[src/rtl/tlb_maint_ctrl_if.sv]
// Request/completion bundle between the CSR/commit logic (master) and tlb_maint_ctrl (slave).
interface tlb_maint_ctrl_if #(
  parameter int unsigned IW = 4
);
  logic          op_valid;
  logic          op_ready;
  logic [2:0]    op_code;
  logic [4:0]    inv_op;
  logic [9:0]    inv_asid;
  logic [18:0]   inv_vppn;
  logic [IW-1:0] csr_index;
  logic [9:0]    csr_asid;
  logic [18:0]   csr_vppn;
  logic          done_valid;
  logic          done_found;
  logic [IW-1:0] done_index;
  logic          done_err;

  modport master (
    output op_valid, op_code, inv_op, inv_asid, inv_vppn, csr_index, csr_asid, csr_vppn,
    input  op_ready, done_valid, done_found, done_index, done_err
  );

  modport slave (
    input  op_valid, op_code, inv_op, inv_asid, inv_vppn, csr_index, csr_asid, csr_vppn,
    output op_ready, done_valid, done_found, done_index, done_err
  );
endinterface

[src/rtl/tlb_maint_ctrl.sv]
// TLB maintenance sequencer: holds translation, waits for drain, then drives the tlb_entry ports.
// Define TLB_FILL_LFSR_EN to take the TLBFILL index from a free-running 16-bit LFSR.
module tlb_maint_ctrl #(
  parameter int unsigned TLBNUM = 16,
  localparam int unsigned IW = $clog2(TLBNUM)
) (
  input  logic            clk,
  input  logic            reset,
  tlb_maint_ctrl_if.slave bus,
  output logic            trans_hold,
  input  logic            trans_idle,
  output logic            srch_req,
  input  logic            srch_found,
  input  logic [IW-1:0]   srch_index,
  output logic            tlb_we,
  output logic [IW-1:0]   tlb_w_index,
  output logic            tlb_inv_we,
  output logic [IW-1:0]   tlb_r_index,
  input  logic            r_e,
  input  logic            r_g,
  input  logic [9:0]      r_asid,
  input  logic [18:0]     r_vppn,
  input  logic [5:0]      r_ps
);

  typedef enum logic [2:0] {
    StIdle, StDrain, StSrch, StSrchW, StRd, StWr, StInvScan, StDone
  } state_e;

  localparam logic [2:0] OpSrch = 3'd0;
  localparam logic [2:0] OpRd   = 3'd1;
  localparam logic [2:0] OpWr   = 3'd2;
  localparam logic [2:0] OpFill = 3'd3;
  localparam logic [2:0] OpInv  = 3'd4;

  state_e        state_q, state_d;
  logic [2:0]    op_code_q, op_code_d;
  logic [4:0]    inv_op_q, inv_op_d;
  logic [9:0]    inv_asid_q, inv_asid_d;
  logic [18:0]   inv_vppn_q, inv_vppn_d;
  logic [IW-1:0] csr_index_q, csr_index_d;
  logic          trans_hold_q, trans_hold_d;
  logic          srch_req_q, srch_req_d;
  logic          tlb_we_q, tlb_we_d;
  logic [IW-1:0] tlb_w_index_q, tlb_w_index_d;
  logic [IW-1:0] tlb_r_index_q, tlb_r_index_d;
  logic          done_valid_q, done_valid_d;
  logic          done_found_q, done_found_d;
  logic [IW-1:0] done_index_q, done_index_d;
  logic          done_err_q, done_err_d;

  logic [IW-1:0] fill_ptr;
  logic          fill_adv;
  logic          illegal;
  logic          asid_eq, va_eq, inv_sel, inv_match;

  // The lookup itself consumes csr_asid/csr_vppn directly; nothing here needs them.
  logic unused_csr;
  assign unused_csr = ^{bus.csr_asid, bus.csr_vppn};

`ifdef TLB_FILL_LFSR_EN
  logic [15:0] lfsr_q, lfsr_d;
  logic        unused_fill_adv;

  assign unused_fill_adv = fill_adv;
  assign lfsr_d   = {lfsr_q[14:0], lfsr_q[15] ^ lfsr_q[13] ^ lfsr_q[12] ^ lfsr_q[10]};
  assign fill_ptr = lfsr_q[IW-1:0];

  always_ff @(posedge clk) begin
    if (reset) lfsr_q <= 16'hACE1;
    else       lfsr_q <= lfsr_d;
  end
`else
  logic [IW-1:0] fill_ptr_q, fill_ptr_d;

  assign fill_ptr_d = fill_adv ? fill_ptr_q + IW'(1) : fill_ptr_q;
  assign fill_ptr   = fill_ptr_q;

  always_ff @(posedge clk) begin
    if (reset) fill_ptr_q <= '0;
    else       fill_ptr_q <= fill_ptr_d;
  end
`endif

  assign illegal = (op_code_q > OpInv) || ((op_code_q == OpInv) && (inv_op_q > 5'd6));

  // Huge (2^21) pages ignore the low VPPN bits.
  always_comb begin
    asid_eq = (r_asid == inv_asid_q);
    va_eq   = (r_vppn[18:9] == inv_vppn_q[18:9]) &&
              ((r_ps == 6'd21) || (r_vppn[8:0] == inv_vppn_q[8:0]));
    case (inv_op_q)
      5'd0, 5'd1: inv_sel = 1'b1;
      5'd2:       inv_sel = r_g;
      5'd3:       inv_sel = !r_g;
      5'd4:       inv_sel = !r_g && asid_eq;
      5'd5:       inv_sel = !r_g && asid_eq && va_eq;
      5'd6:       inv_sel = (r_g || asid_eq) && va_eq;
      default:    inv_sel = 1'b0;
    endcase
    inv_match = r_e && inv_sel;
  end

  always_comb begin
    state_d       = state_q;
    op_code_d     = op_code_q;
    inv_op_d      = inv_op_q;
    inv_asid_d    = inv_asid_q;
    inv_vppn_d    = inv_vppn_q;
    csr_index_d   = csr_index_q;
    srch_req_d    = 1'b0;
    tlb_we_d      = 1'b0;
    tlb_w_index_d = tlb_w_index_q;
    tlb_r_index_d = tlb_r_index_q;
    done_valid_d  = 1'b0;
    done_found_d  = 1'b0;
    done_index_d  = '0;
    done_err_d    = 1'b0;
    fill_adv      = 1'b0;

    unique case (state_q)
      StIdle: begin
        if (bus.op_valid) begin
          op_code_d   = bus.op_code;
          inv_op_d    = bus.inv_op;
          inv_asid_d  = bus.inv_asid;
          inv_vppn_d  = bus.inv_vppn;
          csr_index_d = bus.csr_index;
          state_d     = StDrain;
        end
      end
      StDrain: begin
        if (trans_idle) begin
          if (illegal) begin
            state_d      = StDone;
            done_valid_d = 1'b1;
            done_err_d   = 1'b1;
          end else if (op_code_q == OpSrch) begin
            state_d    = StSrch;
            srch_req_d = 1'b1;
          end else if (op_code_q == OpRd) begin
            state_d       = StRd;
            tlb_r_index_d = csr_index_q;
          end else if ((op_code_q == OpWr) || (op_code_q == OpFill)) begin
            state_d       = StWr;
            tlb_we_d      = 1'b1;
            tlb_w_index_d = (op_code_q == OpFill) ? fill_ptr : csr_index_q;
          end else begin
            state_d       = StInvScan;
            tlb_r_index_d = '0;
          end
        end
      end
      StSrch: state_d = StSrchW;
      StSrchW: begin
        state_d      = StDone;
        done_valid_d = 1'b1;
        done_found_d = srch_found;
        done_index_d = srch_index;
      end
      StRd: begin
        state_d      = StDone;
        done_valid_d = 1'b1;
      end
      StWr: begin
        state_d      = StDone;
        done_valid_d = 1'b1;
        fill_adv     = (op_code_q == OpFill);
      end
      StInvScan: begin
        tlb_r_index_d = tlb_r_index_q + IW'(1);
        if (tlb_r_index_q == IW'(TLBNUM - 1)) begin
          state_d      = StDone;
          done_valid_d = 1'b1;
        end
      end
      StDone:  state_d = StIdle;
      default: state_d = StIdle;
    endcase

    trans_hold_d = (state_d != StIdle);
  end

  always_ff @(posedge clk) begin
    if (reset) begin
      state_q       <= StIdle;
      op_code_q     <= '0;
      inv_op_q      <= '0;
      inv_asid_q    <= '0;
      inv_vppn_q    <= '0;
      csr_index_q   <= '0;
      trans_hold_q  <= 1'b0;
      srch_req_q    <= 1'b0;
      tlb_we_q      <= 1'b0;
      tlb_w_index_q <= '0;
      tlb_r_index_q <= '0;
      done_valid_q  <= 1'b0;
      done_found_q  <= 1'b0;
      done_index_q  <= '0;
      done_err_q    <= 1'b0;
    end else begin
      state_q       <= state_d;
      op_code_q     <= op_code_d;
      inv_op_q      <= inv_op_d;
      inv_asid_q    <= inv_asid_d;
      inv_vppn_q    <= inv_vppn_d;
      csr_index_q   <= csr_index_d;
      trans_hold_q  <= trans_hold_d;
      srch_req_q    <= srch_req_d;
      tlb_we_q      <= tlb_we_d;
      tlb_w_index_q <= tlb_w_index_d;
      tlb_r_index_q <= tlb_r_index_d;
      done_valid_q  <= done_valid_d;
      done_found_q  <= done_found_d;
      done_index_q  <= done_index_d;
      done_err_q    <= done_err_d;
    end
  end

  assign bus.op_ready   = (state_q == StIdle);
  assign bus.done_valid = done_valid_q;
  assign bus.done_found = done_found_q;
  assign bus.done_index = done_index_q;
  assign bus.done_err   = done_err_q;
  assign trans_hold     = trans_hold_q;
  assign srch_req       = srch_req_q;
  assign tlb_we         = tlb_we_q;
  assign tlb_w_index    = tlb_w_index_q;
  assign tlb_r_index    = tlb_r_index_q;
  // Invalidate depends on the entry read back this cycle, so it cannot be registered.
  assign tlb_inv_we     = (state_q == StInvScan) && inv_match;

endmodule

[src/flat_wrapper.sv]
// flat-port wrapper written by rule: the top's interface ports become plain ports
module tlb_maint_ctrl_flat 
#(
  parameter int unsigned TLBNUM = 16,
  localparam int unsigned IW = $clog2(TLBNUM)
)
  (clk, reset, trans_hold, trans_idle, srch_req, srch_found, srch_index, tlb_we, tlb_w_index, tlb_inv_we, tlb_r_index, r_e, r_g, r_asid, r_vppn, r_ps, bus_op_valid, bus_op_code, bus_inv_op, bus_inv_asid, bus_inv_vppn, bus_csr_index, bus_csr_asid, bus_csr_vppn, bus_op_ready, bus_done_valid, bus_done_found, bus_done_index, bus_done_err);
  tlb_maint_ctrl_if #(.IW((4))) bus_i ();
  input  logic clk;
  input  logic reset;
  output logic trans_hold;
  input  logic trans_idle;
  output logic srch_req;
  input  logic srch_found;
  input  logic [IW-1:0] srch_index;
  output logic tlb_we;
  output logic [IW-1:0] tlb_w_index;
  output logic tlb_inv_we;
  output logic [IW-1:0] tlb_r_index;
  input  logic r_e;
  input  logic r_g;
  input  logic [9:0] r_asid;
  input  logic [18:0] r_vppn;
  input  logic [5:0] r_ps;
  input wire logic [$bits(bus_i.op_valid)-1:0] bus_op_valid;
  input wire logic [$bits(bus_i.op_code)-1:0] bus_op_code;
  input wire logic [$bits(bus_i.inv_op)-1:0] bus_inv_op;
  input wire logic [$bits(bus_i.inv_asid)-1:0] bus_inv_asid;
  input wire logic [$bits(bus_i.inv_vppn)-1:0] bus_inv_vppn;
  input wire logic [$bits(bus_i.csr_index)-1:0] bus_csr_index;
  input wire logic [$bits(bus_i.csr_asid)-1:0] bus_csr_asid;
  input wire logic [$bits(bus_i.csr_vppn)-1:0] bus_csr_vppn;
  output wire logic [$bits(bus_i.op_ready)-1:0] bus_op_ready;
  output wire logic [$bits(bus_i.done_valid)-1:0] bus_done_valid;
  output wire logic [$bits(bus_i.done_found)-1:0] bus_done_found;
  output wire logic [$bits(bus_i.done_index)-1:0] bus_done_index;
  output wire logic [$bits(bus_i.done_err)-1:0] bus_done_err;
  assign bus_i.op_valid = bus_op_valid;
  assign bus_i.op_code = bus_op_code;
  assign bus_i.inv_op = bus_inv_op;
  assign bus_i.inv_asid = bus_inv_asid;
  assign bus_i.inv_vppn = bus_inv_vppn;
  assign bus_i.csr_index = bus_csr_index;
  assign bus_i.csr_asid = bus_csr_asid;
  assign bus_i.csr_vppn = bus_csr_vppn;
  assign bus_op_ready = bus_i.op_ready;
  assign bus_done_valid = bus_i.done_valid;
  assign bus_done_found = bus_i.done_found;
  assign bus_done_index = bus_i.done_index;
  assign bus_done_err = bus_i.done_err;
  tlb_maint_ctrl #(.TLBNUM(TLBNUM)) u_core (.clk(clk), .reset(reset), .bus(bus_i), .trans_hold(trans_hold), .trans_idle(trans_idle), .srch_req(srch_req), .srch_found(srch_found), .srch_index(srch_index), .tlb_we(tlb_we), .tlb_w_index(tlb_w_index), .tlb_inv_we(tlb_inv_we), .tlb_r_index(tlb_r_index), .r_e(r_e), .r_g(r_g), .r_asid(r_asid), .r_vppn(r_vppn), .r_ps(r_ps));
endmodule
[config.mk]
export PLATFORM = ihp-sg13g2
export DESIGN_NAME = tlb_maint_ctrl_flat
export DESIGN_NICKNAME = d
export VERILOG_FILES = /design/src/rtl/tlb_maint_ctrl_if.sv /design/src/rtl/tlb_maint_ctrl.sv /design/src/flat_wrapper.sv
export SDC_FILE = /design/constraint.sdc
export NUM_CORES = 1
export LEC_CHECK = 0
export BUFFER_PORTS_ARGS = -buffer_cell sg13g2_buf_2
export CAP_MARGIN = 15
export CORE_UTILIZATION = 50
export DETAILED_ROUTE_END_ITERATION = 8
export PLACE_DENSITY_LB_ADDON = 0.25
export SKIP_LAST_GASP = 1
export SLEW_MARGIN = 10
export SYNTH_ARGS = -nofsm -noshare
export SYNTH_HDL_FRONTEND = slang
export SYNTH_SLANG_ARGS = --single-unit
[constraint.sdc]
create_clock -name clk -period 1.58 [get_ports clk]
set_clock_uncertainty 0.1 [all_clocks]
set_input_delay 0.316 -clock clk [delete_from_list [all_inputs] [get_ports clk]]
set_output_delay 0.316 -clock clk [all_outputs]
set_load 0.03 [all_outputs]
==> results of run 1 <==
==> kinds of logic (layout without fill, tap and decap cells) <==
family / Yosys count / after routing / synth area share (%)
other cells: 1 / 66 / 0.116
mux: 9 / 9 / 2.62
flops: 66 / 66 / 51.9
compound gates: 71 / 71 / 10.9
simple gates: 162 / 162 / 22.1
buf+inv: 28 / 180 / 4.45
xor+xnor: 34 / 34 / 7.92
==> Yosys cell counts (4+ instances only) <==
master     n
nor3_1     5
nand3b_1   5
o21ai_1   12
nor2b_1    6
buf_8      4
nand4_1   10
a21oi_1   50
inv_1      8
buf_2      5
buf_1      9
xor2_1    28
nand2b_1   5
dfrbpq_1  66
nor4_1     8
nand2_1   91
mux2_1     9
nor2_1     9
xnor2_1    6
a221oi_1   5
and2_1    12
==> through the flow <==
step | instance area (µm²) | setup TNS [ns] | total power, µW | std cells
final | 8210 | -0.266 | 4490 | 588
after global routing | 8210 | -0.368 | 4690 | 588
after CTS | 8210 | -0.277 | 4520 | 588
after detailed placement | 7720 | -0.172 | 3220 | 557
after global placement | 7720 | -0.104 | 3200 | 557
after floorplan | 6700 | 0 | 3020 | 436
==> per-layer routing <==
layer | vias to the layer above | share of wire (%)
Metal5 | - | 0
Metal2 | 1299 | 58
Metal3 | 68 | 39
Metal4 | 0 | 3.1
Metal1 | 1666 | -
==> state kept, by name, indices dropped and copies added, names as in the netlist <==
signal / cells
u_core.csr_index_q: 4
u_core.bus.done_err: 1
u_core.inv_asid_q: 10
u_core.op_code_q: 3
u_core.tlb_w_index: 4
u_core.trans_hold: 1
u_core.tlb_we: 1
u_core.state_q: 3
u_core.srch_req: 1
u_core.bus.done_valid: 1
u_core.fill_ptr: 4
u_core.inv_op_q: 5
u_core.tlb_r_index: 4
u_core.inv_vppn_q: 19
u_core.bus.done_found: 1
u_core.bus.done_index: 4
==> layout make-up <==
type	count	area, µm²	area share [%]
tie	66	479	5.83
clock inverter	14	76.2	0.928
timing repair buffer	141	1250	15.2
sequential	66	3240	39.4
clock buffer	17	392	4.77
inverter	8	43.5	0.530
multi-input combinational	276	2740	33.3
==> report_power, final <==
part           internal, µW  switching [µW]
Clock                   788             491
Sequential             2470            81.4
Combinational           291             372
Total                  3550             944
==> worst max-delay path, cell delays in order, from the launching register on <==
cell	delay (ns)
dfrbpq_1	0.19
xor2_1	0.12
nor4_2	0.15
nand4_1	0.19
a21o_1	0.15
a221oi_1	0.15
buf_2	0.15
==> final timing paths <==
| check | cells past startpoint | end | slack (ns) | start |
|---|---|---|---|---|
| hold reg to reg | 2 | u_core.inv_asid_q[7] | 0.21 | u_core.inv_asid_q[7] |
| setup reg to reg | 7 | u_core.inv_vppn_q[7] | 0.24 | u_core.state_q[1] |
| hold / removal | 2 | u_core.bus.done_index[3] | 0.03 | srch_index[3] |
| setup / recovery | 6 | tlb_inv_we | -0.27 | u_core.inv_vppn_q[15] |
==> repair_timing <==
action,in CTS,in global routing
endpoints found under the setup margin,1,1
pin swaps,2,3
gates resized for setup,2,1
==> run summary, run 1 <==
Layout Utilization: 67.3%
CP Launch Type: register
Metal3 routed WL: 5060 µm
P&R area growth vs syn: 31.7%
Register area share after synthesis: 51.9%
Hold buffer count at cts: 0
Post-route DRC: 0
Synthesis Warnings: 1
CTS H-Tree Depth: 4
Synth Instances: 371
Wire length on Metal2: 7550 µm
Largest net degree at the start of global routing: 17
Core Region: 12200 µm²
Ant. Diodes: 0
Worst skew pair latency: 0.33 ns
Synth cell types: 31
DRT antenna net count: 0
DRT iter0 DRCs: 276
GRT Total Usage: 8.38%
CTS tree: built
Global-route wire length before repair: 20100 µm
Leading cell types in the layout, fill and taps excluded: buf_2, nand2_1, tiehi
Top_reg_cell synth: dfrbpq_1
FP Rows: 29
Syn_area_per_cell: 16.8 µm²
Worst-Margin Slew: 0.307 ns
Fillers: 646
Global route hottest layer: Metal2
Metal2 Usage GRT: 23.1%
Final period util: 117%
Vias in the first global route: 3175
Number of post-CTS setup repair buffers: 0
Max-slew violation count: 0
IO Pins: 136
Final worst path period need: 1.85 ns
Commonest non-fill, non-tap cell in the layout: buf_2
Initial Util: 51.1%
Post-synth top area cell: dfrbpq_1
Vias per Instance: 5.16
Synth Register Bits: 66
Crit-path max FO: 2
Violated checks: fanout limit, setup timing
Fin worst setup slack: -0.266 ns
Min-delay worst type: in2reg
First-pass iteration count of the detailed router: 4
Root Buffer: buf_4
Well Taps: 0
FMAX: 0.542 GHz
Post-detail-place hpwl: 10600 µm
Synth top area share: 51.9%
Drt wl/cell: 22.1 µm
Longest Clk Path Bufs: 2
Dpl ws: -0.172 ns
Post-Syn Area: 6230 µm²
Worst VDD drop: 8060 µV
Leak Pwr: 0.288 µW
DR vias: 3033
Final nets: 692
CTS Buf Count: 17
Gpl congestion: 0.550
Chip Width: 147 µm
Clock-pin slew on the worst setup and hold paths: 0.03 ns
Final Hold Viols: 0
Die Y: 147 µm
IO Port Bufs: 106
Critical path class: reg2out
Max Cap Viol: 0
CTS Sinks: 66
Setup repair after global routing missed its margin: yes
PD cells: 547 nW/µm²
GRT overflow: 0
Leading post-synthesis cells by cell area: dfrbpq_1, nand2_1, a21oi_1
Setup violators final: 1
Max_slew headroom: 87.8%
Wire length on Metal4: 404 µm
Grt Metal3 use: 11.8%
Crit. End Element: output port
Antenna violations before repair: 0
Share of layout cells above drive strength 1: 23.1%
Max-fanout violation count: 1
WP data required: 1.16 ns
CP arrival: 1.43 ns
Detailed Route WL: 13000 µm
DIE AREA: 21500 µm²
Status: finished with violations
Grt Metal4 use: 0%
WHS: 0.0309 ns
No activity file was read; power rests on OpenSTA's default activity.
==> run 2, diff against run 1 <==
- CTS_BUF_LIST: unset -> sg13g2_buf_4
==> run 2 against run 1 <==
Against the previous run: the run still ends with fanout limit, setup timing unresolved; wire length fell by 0.68%; total power down 10%; utilization is 1.2 points lower; clock power fell by 35%; maximum frequency is 2.9% higher; critical path type unchanged; largest cell class unchanged; highest routed layer unchanged.
==> run summary, run 2 (synthesized netlist as in run 1, its figures left out) <==
Status: finished with violations
Violated checks: fanout limit, setup timing
Leading cell types in the layout, fill and taps excluded: buf_2, nand2_1, tiehi
GRT Total Usage: 8.33%
IO Port Bufs: 106
CTS H-Tree Depth: 4
WP data required: 1.16 ns
Worst-Margin Slew: 0.308 ns
DIE AREA: 21500 µm²
Hold EP: u_core.bus.done_index[3]
Vias in the first global route: 3154
Final worst path period need: 1.79 ns
WHS Path Cells: 2
R2R cell count: 7
CP top delay family: simple AND/OR/NAND/NOR gates
Post-detail-place hpwl: 10600 µm
Well Taps: 0
Post-Place Cell Area: 7720 µm²
Initial Util: 51.1%
Regs by FF count: u_core.inv_vppn_q: 19 flops, u_core.inv_asid_q: 10 flops, u_core.inv_op_q: 5 flops
Setup violators final: 1
First-pass iteration count of the detailed router: 4
Drt wl/cell: 22.0 µm
R2r startpoint: u_core.state_q[1]
Crit-path max FO: 2
Detailed Route WL: 12900 µm
Max reg flops: 19
Longest Clk Path Bufs: 2
Share of layout cells above drive strength 1: 23.3%
Stages on the worst setup path: 6
Critical path class: reg2out
Core Region: 12200 µm²
FP Rows: 29
Origin of the worst min-delay path: srch_index[3]
CTS Buf Count: 17
Antenna violations before repair: 0
Hold buffer count at cts: 0
Chip Width: 147 µm
WHS: 0.0817 ns
Die Y: 147 µm
Vias per Instance: 5.22
Internal reg-to-reg setup slack: 0.24 ns
Power Total: 4040 µW
Worst VDD drop: 5170 µV
DRT antenna net count: 0
Min-delay worst type: in2reg
Final instance area: 8070 µm²
Final period util: 114%
Global-route wire length before repair: 19900 µm
DRT iter0 DRCs: 192
CTS Sinks: 66
Ant. Diodes: 0
Slowest stage delay, CP: 0.19 ns
Worst skew pair latency: 0.28 ns
PD cells: 501 nW/µm²
Worst path slowest cell: dfrbpq_2
Wire length on Metal4: 486 µm
Root Buffer: buf_4
IO Pins: 136
Post-route DRC: 0
Final nets: 692
Crit. End Element: output port
Largest net degree at the start of global routing: 17
Max-slew violation count: 0
Max Cap Viol: 0
CTS tree: built
Leak Pwr: 0.291 µW
Max_slew headroom: 87.7%
Metal3 routed WL: 5080 µm
Reg with most FFs: u_core.inv_vppn_q
Area of the multi-input gates: 2740 µm²
Max-fanout violation count: 1
Clock-pin slew on the worst setup and hold paths: 0.04 ns
Crit path cell chain: xor2_1 > nor4_2 > nand4_1 > a21o_1 > a221oi_1 > buf_2
CP arrival: 1.38 ns
Reg2reg end: u_core.inv_vppn_q[7]
Buf/Inv on CP: 1
GRT overflow: 0
CP Launch Type: register
Wire length on Metal2: 7360 µm
Setup repair after global routing missed its margin: yes
DR vias: 3071
Final Hold Viols: 0
Sequential cell area: 3240 µm²
Commonest non-fill, non-tap cell in the layout: buf_2
Fillers: 660
Fin worst setup slack: -0.215 ns
FMAX: 0.557 GHz
P&R area growth vs syn: 29.4%
Gpl congestion: 0.550
run 2: repair_timing:
item / CTS / global route
setup buffers: 0 / 0
hold endpoints to repair: 0 / 0
pin swaps: 2 / 3
endpoints found under the setup margin: 1 / 1
gates resized for setup: 3 / 1
run 2: report_power, final:
group / internal [µW] / total [µW] / switching, µW
clock network: 418 / 832 / 414
logic: 291 / 662 / 371
registers: 2460 / 2550 / 81.2
total: 3170 / 4040 / 866
run 2: layout make-up:
class / instances / share of cell area (%)
multi-input cells: 276 / 33.9
flip-flops and latches: 66 / 40.1
repair buffers: 141 / 15.5
clock buffers: 17 / 3.06
tie cells: 66 / 5.94
clock inverters: 14 / 0.945
inverters: 8 / 0.540
run 2: per-layer routing:
| metal | vias to the layer above | part of all wire [%] | GRT usage (%) |
|---|---|---|---|
| Metal5 | - | 0 | 0 |
| Metal4 | 0 | 3.8 | 0.0215 |
| Metal3 | 82 | 39 | 11.8 |
| Metal2 | 1326 | 57 | 22.9 |
| Metal1 | 1663 | - | - |
run 2: worst max path at each step:
stage | from | end | slack, ns
final | u_core.inv_vppn_q[15] | tlb_inv_we | -0.21
after global routing | u_core.inv_vppn_q[14] | tlb_inv_we | -0.34
after CTS | u_core.inv_vppn_q[15] | tlb_inv_we | -0.23
after detailed placement | r_vppn[9] | tlb_inv_we | -0.17
after global placement | r_vppn[9] | tlb_inv_we | -0.10
after floorplan | r_vppn[9] | tlb_inv_we | 0.003
run 2: metrics by stage:
step / worst slack, ns / setup TNS [ns] / cells / util (%)
3_3_place_gp: -0.104 / -0.104 / 557 / 63.2
2_1_floorplan: 0.00288 / 0 / 436 / -
6_report: -0.215 / -0.215 / 588 / 66.1
5_1_grt: -0.335 / -0.335 / 588 / 66.1
4_1_cts: -0.232 / -0.232 / 588 / 66.1
3_5_place_dp: -0.172 / -0.172 / 557 / 63.2
